$ cat src/rtl/ring_phase_monitor.sv
// rtl/ring_phase_monitor.sv - one-hot ring counter lock/phase/revolution monitor
// Optional err_cnt output enabled by defining RING_MON_ERR_CNT_EN.
module ring_phase_monitor #(
    parameter int W        = 4,
    parameter int LOCK_CNT = 4,
    parameter int CNT_W    = 16
) (
    input  logic                 clk,
    input  logic                 rst,
    input  logic [W-1:0]         ring,
    input  logic                 ring_adv,
    input  logic                 clr_err,
    output logic [$clog2(W)-1:0] phase_idx,
    output logic                 locked,
    output logic                 fault,
    output logic                 rev_tick,
`ifdef RING_MON_ERR_CNT_EN
    output logic [7:0]           err_cnt,
`endif
    output logic [CNT_W-1:0]     rev_cnt
);

    localparam int IW = $clog2(W);
    localparam int GW = $clog2(LOCK_CNT + 1);

    localparam logic [1:0] S_SEARCH = 2'd0;
    localparam logic [1:0] S_SYNC   = 2'd1;
    localparam logic [1:0] S_LOCKED = 2'd2;
    localparam logic [1:0] S_FAULT  = 2'd3;

    logic [1:0]       r_state;
    logic [W-1:0]     r_prev_ring;
    logic             r_prev_valid;
    logic [GW-1:0]    r_good_cnt;
    logic [IW-1:0]    r_phase_idx;
    logic             r_rev_tick;
    logic [CNT_W-1:0] r_rev_cnt;

    logic             w_onehot;
    logic [W-1:0]     w_expected;
    logic             w_good;
    logic             w_wrap;
    logic [IW-1:0]    w_idx;

    always_comb begin
        w_onehot   = (ring != '0) && ((ring & (ring - 1'b1)) == '0);
        w_expected = ring_adv ? {r_prev_ring[0], r_prev_ring[W-1:1]} : r_prev_ring;
        w_good     = w_onehot && (!r_prev_valid || (ring == w_expected));
        w_wrap     = ring_adv && r_prev_ring[0] && ring[W-1];
        w_idx      = '0;
        for (int i = 0; i < W; i++) begin
            if (ring[i]) begin
                w_idx = IW'(i);
            end
        end
    end

    always_ff @(posedge clk) begin
        if (rst) begin
            r_state      <= S_SEARCH;
            r_prev_ring  <= '0;
            r_prev_valid <= 1'b0;
            r_good_cnt   <= '0;
            r_phase_idx  <= '0;
            r_rev_tick   <= 1'b0;
            r_rev_cnt    <= '0;
        end else begin
            r_prev_ring <= ring;
            r_rev_tick  <= 1'b0;
            if (w_onehot) begin
                r_phase_idx <= w_idx;
            end
            case (r_state)
                S_SEARCH: begin
                    if (w_onehot) begin
                        r_state      <= S_SYNC;
                        r_prev_valid <= 1'b1;
                        r_good_cnt   <= '0;
                    end
                end
                S_SYNC: begin
                    if (!w_good) begin
                        r_state      <= S_SEARCH;
                        r_prev_valid <= 1'b0;
                        r_good_cnt   <= '0;
                    end else if (ring_adv) begin
                        r_good_cnt <= r_good_cnt + 1'b1;
                        if (r_good_cnt == GW'(LOCK_CNT - 1)) begin
                            r_state <= S_LOCKED;
                        end
                    end
                end
                S_LOCKED: begin
                    // clr_err has no effect here, so a bad sample always faults
                    if (!w_good) begin
                        r_state <= S_FAULT;
                    end else if (w_wrap) begin
                        r_rev_tick <= 1'b1;
                        r_rev_cnt  <= r_rev_cnt + 1'b1;
                    end
                end
                default: begin
                    if (clr_err) begin
                        r_state      <= S_SEARCH;
                        r_prev_valid <= 1'b0;
                        r_good_cnt   <= '0;
                    end
                end
            endcase
        end
    end

`ifdef RING_MON_ERR_CNT_EN
    logic [7:0] r_err_cnt;

    always_ff @(posedge clk) begin
        if (rst) begin
            r_err_cnt <= '0;
        end else if ((r_state == S_SYNC || r_state == S_LOCKED) && !w_good
                     && r_err_cnt != 8'hFF) begin
            r_err_cnt <= r_err_cnt + 1'b1;
        end
    end

    assign err_cnt = r_err_cnt;
`endif

    assign phase_idx = r_phase_idx;
    assign locked    = (r_state == S_LOCKED);
    assign fault     = (r_state == S_FAULT);
    assign rev_tick  = r_rev_tick;
    assign rev_cnt   = r_rev_cnt;

endmodule
$ cat config.mk
export PLATFORM = asap7
export DESIGN_NAME = ring_phase_monitor
export DESIGN_NICKNAME = d
export VERILOG_FILES = /design/src/rtl/ring_phase_monitor.sv
export SDC_FILE = /design/constraint.sdc
export NUM_CORES = 1
export LEC_CHECK = 0
export ABC_AREA = 1
export BUFFER_PORTS_ARGS = -buffer_cell BUFx2_ASAP7_75t_R
export CAP_MARGIN = 15
export CORE_MARGIN = 2
export CORE_UTILIZATION = 45
export CORNER = BC
export CTS_CLUSTER_DIAMETER = 5
export DETAILED_ROUTE_END_ITERATION = 16
export PLACE_DENSITY_LB_ADDON = 0.25
export SLEW_MARGIN = 20
export SYNTH_ARGS = -nofsm -noshare
export SYNTH_HDL_FRONTEND = slang
export SYNTH_SLANG_ARGS = --single-unit
$ cat constraint.sdc
# times in ps, capacitances in fF
create_clock -name clk -period 220 [get_ports clk]
set_input_delay 55 -clock clk [delete_from_list [all_inputs] [get_ports clk]]
set_output_delay 55 -clock clk [all_outputs]
set_load 1 [all_outputs]
==> impl_metrics.ini, run 1 <==
[route]
wl_microns = 529
routed_via_density = 5.340
wl_per_cell_microns = 1.323
num_vias = 2136
drc_errors = 0
drtIter0Drc = 55
ant_nets = 0
dr.pass1.iters = 2

[place]
place.gp.congestion = 0.5569
io_buffers = 28
post_dp_cell_area_sq_um = 38.67
dp_cells = 389
hpwl_microns = 447.3
dp_slack_ps = -29.01

[critical_path]
cp-start-kind = register
cp-end-kind = register
worst_ep_required_time_ps = 247
arrival_ps = 238
crit_type = reg -> reg
ff2ff_path_depth = 11
worst-path-max-fanout = 5

[synth]
ys_ff_latch = 29
ys_types = 26
synth_largest_area_cell = DFFHQNx1
syn-cell-area_sq_um = 31.71
synthTopCellsByArea = DFFHQNx1 27%, NAND2x1 11%, NOR2x1 11%
synth_cells = 266
ys.warnings.count = 1
yosysSeqAreaShare_pct = 26.67
avgSynthCellArea_sq_um = 0.1192
synthesis.nets = 274
synth_top_area_share_pct = 26.67

[finish]
layout.cells.non_filler = 400
fin_util_pct = 59.72
multi_input_area_sq_um = 20.32
final_cell_area_sq_um = 40.23
fillCellCount = 403
drive_gt1_share_pct = 40.00
ff_latch_area_sq_um = 8.486
nets = 347
area_growth_pct = 26.85
antennaDiodeCount = 0

[clock_tree]
cts.sinks = 29
cts_tree = built
clockBufferDepth = 2
clk_pin_slew_ps = 25
cts_made_buffers = 5
htree_levels = 2
clk-insertion-delay-late_ps = 38
cts_root_buffer = BUFx2
hold_buffers = 0

[grt]
overflow = 0
grt_max_degree = 23
grt_pass1_wl_microns = 910
grt_pass1_vias = 2168
grt_usage_pct = 4.554

[floorplan]
core-area_sq_um = 67.36
pin_count = 29
die_w_microns = 12.39
dieArea_sq_um = 153.6
fp.dieH_microns = 12.39
start_util_pct = 47.08
num_rows = 30

[pwr]
p_comb_share_pct = 34.1
power_frac_clock_pct = 32.9
powerDensity_mw_per_mm2 = 17450
switching_share_pct = 32.25
p_int_w = 0.0004757
ir_worst_vdd_mv = 7.135
total_power_w = 0.0007021
p_seq_share_pct = 33.0
power.leakage_nw = 26.68
p_sw_w = 0.0002265

[min_path]
min_path_cells = 4
hp-class = in -> reg

[timing]
setup_violations = 0
rsz0062_at_grt = no
fmax_ghz = 4.733
maxSlewViolCount = 0
finalHoldViolCount = 0
fin_ws_ps = 8.711
fin_crit_sh_pct = 96.04
finClkSkew_ps = 3.296
slew_headroom_pct = 78.61
period_needed_ps = 211.3
tightestPinTransition_ps = 68.43

[run]
drv_cap = 0

[status]
outcome = finished, final reports clean
[power by group through the flow]
stage / Sequential, W / Clock (W) / Combinational [W]
2_1_floorplan: 0.000240 / 0 / 0.000175
3_3_place_gp: 0.000241 / 0 / 0.000228
3_5_place_dp: 0.000241 / 0 / 0.000229
4_1_cts: 0.000233 / 0.000233 / 0.000231
5_1_grt: 0.000233 / 0.000239 / 0.000251
6_report: 0.000231 / 0.000231 / 0.000240
[placed cells by master (no fill, tap or decap)]
| cell | count |
|---|---|
| AOI21x1 | 29 |
| XOR2x2 | 12 |
| AND2x2 | 9 |
| NAND2x1 | 40 |
| NOR2x1 | 38 |
| AOI211x1 | 1 |
| BUFx6f | 4 |
| NOR2x2 | 5 |
| BUFx3 | 42 |
| INVx1 | 37 |
| AO21x1 | 6 |
| INVx3 | 1 |
| OAI21x1 | 16 |
| BUFx2 | 33 |
| INVx6 | 1 |
| XNOR2x2 | 2 |
| BUFx24 | 1 |
| NAND2x2 | 13 |
| INVx2 | 5 |
| DFFHQNx2 | 2 |
| OA21x2 | 2 |
| NOR3x1 | 2 |
| BUFx12 | 2 |
| DFFHQNx1 | 27 |
| AND3x1 | 4 |
| NAND3x1 | 4 |
| OR2x2 | 1 |
| NAND3x2 | 1 |
[logic make-up (layout without fill, tap and decap cells)]
logic type	after synthesis	in the layout	share of synthesized area (%)
AO/OA/AOI/OAI	54	54	19.40
XOR/XNOR	14	14	7.080
buffers and inverters	52	126	9.793
flip-flops	29	29	26.67
AND/OR/NAND/NOR	117	117	37.06
[through the flow]
step                hold WS (ps)  TNS, ps
global placement           44.60   -505.8
finish                     45.21        0
floorplan                  42.82   -114.2
CTS                        44.23        0
global route               44.64        0
detailed placement         45.05   -520.2
[state kept, by name (all words and copies together) (netlist names)]
signal	count
rev_tick	1
r_good_cnt	3
rev_cnt	16
phase_idx	2
r_state	2
r_prev_valid	1
r_prev_ring	4
[final cells by class]
class                           instances  area share [%]
Multi-Input combinational cell        185           50.53
Inverter                               44           5.219
Clock buffer                            8           3.153
Timing Repair Buffer                   74           15.66
Tap cell                               60           4.349
Sequential cell                        29           21.09
[worst max-delay path, cell delays in order, from the launching register on]
cell and delay (ps):
DFFHQNx2 52, INVx2 13, NOR2x2 10, OAI21x1 8, NAND2x1 11, NOR2x1 10, NAND2x1 11, AOI21x1 13
NAND3x2 26, BUFx3 24, NAND2x1 9, AOI21x1 8
[final timing paths]
check                                                start  slack [ps]                    endpoint
worst max-delay path             r_prev_ring[0]$_SDFF_PP0_           9    rev_cnt[13]$_SDFFE_PP0P_
worst min-delay path                               ring[1]          45   r_prev_ring[1]$_SDFF_PP0_
worst max register to register   r_prev_ring[0]$_SDFF_PP0_           9    rev_cnt[13]$_SDFFE_PP0P_
worst min register to register  r_good_cnt[1]$_SDFFE_PP0P_          45  r_good_cnt[1]$_SDFFE_PP0P_
[cells in the mapped netlist]
library cell / number
NOR2x2: 3
BUFx2: 3
AND3x1: 4
AO21x1: 6
AOI211x1: 1
INVx1: 41
INVx6: 1
NAND3x2: 1
OAI21x1: 16
AOI21x1: 29
INVx3: 1
NAND2x1: 41
BUFx12f: 2
NAND2x2: 12
BUFx6f: 1
AND2x2: 9
NAND3x1: 4
DFFHQNx1: 29
OA21x2: 2
INVx2: 1
BUFx3: 2
XOR2x2: 12
NOR2x1: 40
XNOR2x2: 2
OR2x2: 1
NOR3x1: 2
[layer usage]
metal,routed length (microns),track usage [%],vias up
M1,-,-,956
M2,211,9.540,1103
M3,263,9.283,54
M4,34,1.936,23
M5,19,1.368,0
M6,0,0,0
M7,0,0,-
[timing repair]
item	in CTS	in global routing
setup buffers	0	3
setup endpoints to repair	0	12
gates resized for setup	0	2
No activity file was read; power rests on OpenSTA's default activity.
==> inputs of run 2 (changes only) <==
ABC_AREA = 0   (was 1)
clock period = 200 ps   (was 220 ps; I/O delays follow)
==> run 2 against run 1 <==
The flow now finishes with violations (setup timing). Largest cell class unchanged. Sequential power increased by 6%. Register-to-register slack got worse by 49 ps. Sequential cell count unchanged. Critical path depth fell by 3. Clock skew up 0.19 ps. Non-clock buffer count fell by 2. First-iteration DRC count down 51%. Worst hold slack lost 15 ps. Fmax down 12%. Global-route usage is 0.065 points higher. Combinational power fell by 23%.
==> impl_metrics.ini, run 2 <==
[status]
outcome = finished with violations
violations = setup timing

[synth]
yosysSeqAreaShare_pct = 32.82
synth_top_flop_cell = DFFHQNx1
ys_types = 32
synth_cells = 209
ys_ff_latch = 29
syn-cell-area_sq_um = 25.76
synthTopCellsByArea = DFFHQNx1 33%, AO21x1 5.8%, INVx1 5.4%
ys_top_cells_by_count = 32 x INVx1, 29 x DFFHQNx1, 17 x AO21x1
ys.warnings.count = 1
synthArstFlopShare_pct = 0
synth_largest_area_cell = DFFHQNx1
avgSynthCellArea_sq_um = 0.1233
yosysMostFrequentCell = INVx1
synthesis.nets = 217
synth_top_area_share_pct = 32.82

[route]
m2Wirelength_microns = 202
drtIter0Drc = 27
dr_wl_m3_microns = 230
num_vias = 2016
wl_m4_microns = 46
ant_nets = 0
drc_errors = 0
wl_per_cell_microns = 1.476
routed_via_density = 6.036
dr.pass1.iters = 2
wl_microns = 493

[clock_tree]
cts_made_buffers = 5
htree_levels = 2
clk-insertion-delay-late_ps = 37
cts_tree = built
clk_pin_slew_ps = 22
hold_buffers = 0
clockBufferDepth = 2
cts.sinks = 29
cts_root_buffer = BUFx2

[grt]
grt_usage_pct = 4.619
grt_max_degree = 17
overflow = 0
grt_pass1_vias = 1933
grt_pass1_wl_microns = 833

[timing]
tightestPinTransition_ps = 50.45
fin_ws_ps = -40.46
finClkSkew_ps = 3.483
finalHoldViolCount = 0
setup_violations = 21
slew_headroom_pct = 84.23
fin_hold_ws_ps = 29.82
rsz0062_at_grt = yes
period_needed_ps = 240.5
fmax_ghz = 4.159
maxSlewViolCount = 0
fin_crit_sh_pct = 120.2

[floorplan]
num_rows = 27
fp.dieH_microns = 11.57
core-area_sq_um = 54.72
die_w_microns = 11.57
dieArea_sq_um = 133.8
start_util_pct = 47.08
pin_count = 29

[place]
dp_cells = 321
hpwl_microns = 403.7
io_buffers = 28
place.gp.congestion = 0.5589

[pwr]
total_power_w = 0.0006154
powerDensity_mw_per_mm2 = 18200
power.leakage_nw = 25.28
ir_worst_vdd_mv = 3.505

[finish]
area_growth_pct = 31.24
largest_reg_flops = 16
final_cell_mix = 40 x BUFx3, 34 x BUFx2, 32 x INVx1, 29 x DFFHQNx1, 17 x AO21x1
nets = 287
fin_util_pct = 61.79
fillCellCount = 303
antennaDiodeCount = 0
final_common_cell = BUFx3
layout.cells.non_filler = 334
drive_gt1_share_pct = 49.64

[critical_path]
cp-startpoint = rev_cnt[2]$_SDFFE_PP0P_
cp_cell_sequence = OR4x2 > OR3x2 > OR2x6 > OR4x2 > OR3x1 > OR4x1 > BUFx3 > AOI211x1
worst-path-max-fanout = 3
cp-endpoint = rev_cnt[14]$_SDFFE_PP0P_
r2r_start = rev_cnt[2]$_SDFFE_PP0P_
cp_num_buf_inv = 1
crit_type = reg -> reg
crit_path_max_incr_delay_ps = 40
cp-end-kind = register
worst_ep_required_time_ps = 226
r2r-end = rev_cnt[14]$_SDFFE_PP0P_
arrival_ps = 267
worst_path_max_delay_cell = DFFHQNx1
ff2ff_path_depth = 8
r2r_slack_ps = -40
path_depth = 8
cp-start-kind = register
crit_family = simple AND/OR/NAND/NOR gates
cp_common_cell = OR4x2

[min_path]
hp-class = in -> reg
hp-start = ring[1]

[run]
drv_cap = 0
-- run 2: cell types whose count changed in the layout (fill, tap and decap cells not counted), sizes merged, moves of 8 or more --
cell,before,now
AOI21,29,3
XOR2,12,4
NAND2,53,5
OR3,0,16
OA21,2,10
AND3,4,12
NOR2,43,8
AO21,6,17
INV,44,32
-- run 2: metrics by stage --
stage          setup TNS (ps)  instance area (sq um)  worst slack (ps)
6_report               -361.5                  33.81            -40.46
4_1_cts                -366.7                  33.69            -39.86
3_5_place_dp            -1057                  32.35            -56.02
5_1_grt                -497.7                  33.81            -46.59
3_3_place_gp            -1017                  32.35            -53.29
2_1_floorplan          -804.7                  26.07            -65.79
-- run 2: cells by family (layout without fill, tap and decap cells) --
| family | count (synthesis) | count (layout) | share of synthesized area [%] |
|---|---|---|---|
| AND/OR/NAND/NOR | 73 | 73 | 27.73 |
| buffers and inverters | 41 | 112 | 8.036 |
| XOR/XNOR | 11 | 11 | 6.848 |
| flip-flops | 29 | 29 | 32.82 |
| AO/OA/AOI/OAI | 55 | 55 | 24.56 |
-- run 2: area by class of cell --
type / instances / area (sq um) / area share [%]
timing repair buffer: 72 / 6.124 / 18.11
multi-input combinational: 139 / 15.35 / 45.41
sequential: 29 / 8.456 / 25.01
clock buffer: 8 / 0.9040 / 2.674
tap: 54 / 1.575 / 4.657
inverter: 32 / 1.400 / 4.140
-- run 2: worst register-to-register path: cells and delay by family, from the launching register on --
family | cells | stage delay (ps)
DFF | 1 | 40
AOI/OAI and AO/OA | 1 | 9
buffers and inverters | 1 | 14
and+or+nand+nor | 6 | 166
-- run 2: what timing repair did --
item                                    4_1_cts  5_1_grt
resized for setup                             0        3
gates cloned                                  0        0
endpoints found under the setup margin       21       23
pin swaps                                     9        9
setup buffers                                 5        2
endpoints found under the hold margin         0        0
-- run 2: how the worst min path moves through the flow --
stage	end	slack (ps)	cells after the start
after floorplan	r_prev_valid$_SDFFE_PP0P_	38	1
after global routing	r_prev_ring[1]$_SDFF_PP0_	27	2
final	r_prev_ring[1]$_SDFF_PP0_	30	2
after CTS	r_prev_ring[1]$_SDFF_PP0_	29	2
after detailed placement	r_prev_valid$_SDFFE_PP0P_	40	1
after global placement	r_prev_valid$_SDFFE_PP0P_	39	1
-- run 2: routing by layer --
| layer | global-route usage (%) | up-vias | share of wire, % |
|---|---|---|---|
| M6 | 0 | 0 | 0 |
| M2 | 9.813 | 1046 | 41 |
| M7 | 0 | - | 0 |
| M4 | 2.243 | 22 | 9.3 |
| M1 | - | 847 | - |
| M5 | 1.486 | 0 | 2.6 |
| M3 | 8.968 | 101 | 47 |
-- run 2: power breakdown --
| part | internal (W) | switching [W] | total [W] |
|---|---|---|---|
| combinational | 0.0000931 | 0.0000925 | 0.000186 |
| clock | 0.000107 | 0.0000783 | 0.000185 |
| sequential | 0.000236 | 0.00000892 | 0.000244 |
==> inputs of run 3 (changes only) <==
TNS_END_PERCENT = 20   (was unset)
clock period = 280 ps   (was 200 ps; I/O delays follow)
==> run 3 against run 2 <==
The flow now finishes without violations. Critical path type unchanged. Setup slack improved by 64 ps. Fmax decreased by 6.3%. Critical endpoint is now rev_cnt[13]$_SDFFE_PP0P_. First-iteration DRC count rose to 3.6 times the previous value.
==> impl_metrics.ini, run 3 (same netlist as run 2, synthesis figures left out) <==
[route]
drc_errors = 0
routed_via_density = 6.155
wl_microns = 466
drtIter0Drc = 97
wl_per_cell_microns = 1.533
num_vias = 1871
ant_nets = 0
dr.pass1.iters = 2

[floorplan]
num_rows = 27
start_util_pct = 47.08
fp.dieH_microns = 11.57
die_w_microns = 11.57
core-area_sq_um = 54.72
dieArea_sq_um = 133.8
pin_count = 29

[critical_path]
worst_path_max_delay_cell = DFFHQNx1
arrival_ps = 293
cp_num_buf_inv = 0
cp-start-kind = register
worst-path-max-fanout = 5
cp_common_cell = OR4x2
worst_ep_required_time_ps = 316
crit_path_max_incr_delay_ps = 45
cp_cell_sequence = OR4x2 > OR3x2 > OR2x6 > OR4x2 > OR3x1 > OR4x1 > OA211x2
crit_type = reg -> reg
cp-end-kind = register
crit_family = simple AND/OR/NAND/NOR gates

[timing]
maxSlewViolCount = 0
finClkSkew_ps = 3.188
fin_ws_ps = 23.47
slew_headroom_pct = 68.22
fmax_ghz = 3.898
rsz0062_at_grt = no
finalHoldViolCount = 0
fin_crit_sh_pct = 91.62
tightestPinTransition_ps = 101.7
fin_tns_setup_ps = 0
period_needed_ps = 256.5
setup_violations = 0

[finish]
fin_util_pct = 57.23
antennaDiodeCount = 0
fillCellCount = 320
nets = 257
area_growth_pct = 21.56
final_common_cell = BUFx2
drive_gt1_share_pct = 43.60
final_cell_mix = 33 x BUFx2, 32 x INVx1, 29 x DFFHQNx1, 17 x AO21x1, 13 x AND2x2
largest_reg_flops = 16

[grt]
grt_pass1_wl_microns = 750
grt_pass1_vias = 1719
grt_usage_pct = 4.215
overflow = 0
grt_max_degree = 20

[clock_tree]
cts_made_buffers = 5
cts_setup_buffers = 0
hold_buffers = 0
clk-insertion-delay-late_ps = 38
htree_levels = 2
cts_tree = built
cts_resized = 0
clk_pin_slew_ps = 24
cts.sinks = 29
cts_root_buffer = BUFx2
clockBufferDepth = 2

[place]
dp_slack_ps = 1.212
io_buffers = 28
place.gp.congestion = 0.5429
hpwl_microns = 362.5

[pwr]
total_power_w = 0.0004721
powerDensity_mw_per_mm2 = 15080
ir_worst_vdd_mv = 4.739
power.leakage_nw = 21.70

[status]
outcome = finished, final reports clean

[run]
drv_cap = 0

[min_path]
hp-class = reg -> reg
## run 3: changes by cell type in the layout (fill, tap and decap cells not counted), sizes merged
cell  before  now
BUF       80   50
## run 3: cell type report
cell class              instances  area [sq um]  share of cell area [%]
multi-input cells             139         15.24                   48.65
repair buffers                 42         3.383                   10.80
well taps                      54         1.575                   5.028
clock buffers                   8         1.268                   4.050
flip-flops and latches         29         8.456                   27.00
inverters                      32         1.400                   4.469
## run 3: metal layers
layer	vias up	wire length [microns]	global-route usage, %
M1	787	-	-
M2	1010	202	9.204
M3	57	217	8.157
M4	17	33	1.653
M5	0	11	1.516
M6	0	0	0
M7	-	0	0
## run 3: worst paths after layout
kind | startpoint | depth (start not counted) | slack [ps] | to
worst max-delay path | rev_cnt[2]$_SDFFE_PP0P_ | 7 | 23 | rev_cnt[13]$_SDFFE_PP0P_
worst min-delay path | r_prev_valid$_SDFFE_PP0P_ | 1 | 42 | r_prev_valid$_SDFFE_PP0P_
worst min register to register | r_prev_valid$_SDFFE_PP0P_ | 1 | 42 | r_prev_valid$_SDFFE_PP0P_
worst max register to register | rev_cnt[2]$_SDFFE_PP0P_ | 7 | 23 | rev_cnt[13]$_SDFFE_PP0P_
## run 3: power by group
group,switching [W],internal (W)
clock network,0.0000611,0.000119
registers,0.0000138,0.000168
logic,0.0000544,0.0000553
## run 3: stage by stage
step	instance area, sq um	instances	hold slack, ps
floorplan	25.76	209	39.05
global placement	30.05	296	41.55
detailed placement	30.05	296	41.96
CTS	31.32	304	41.94
global route	31.32	304	42.81
finish	31.32	304	41.86
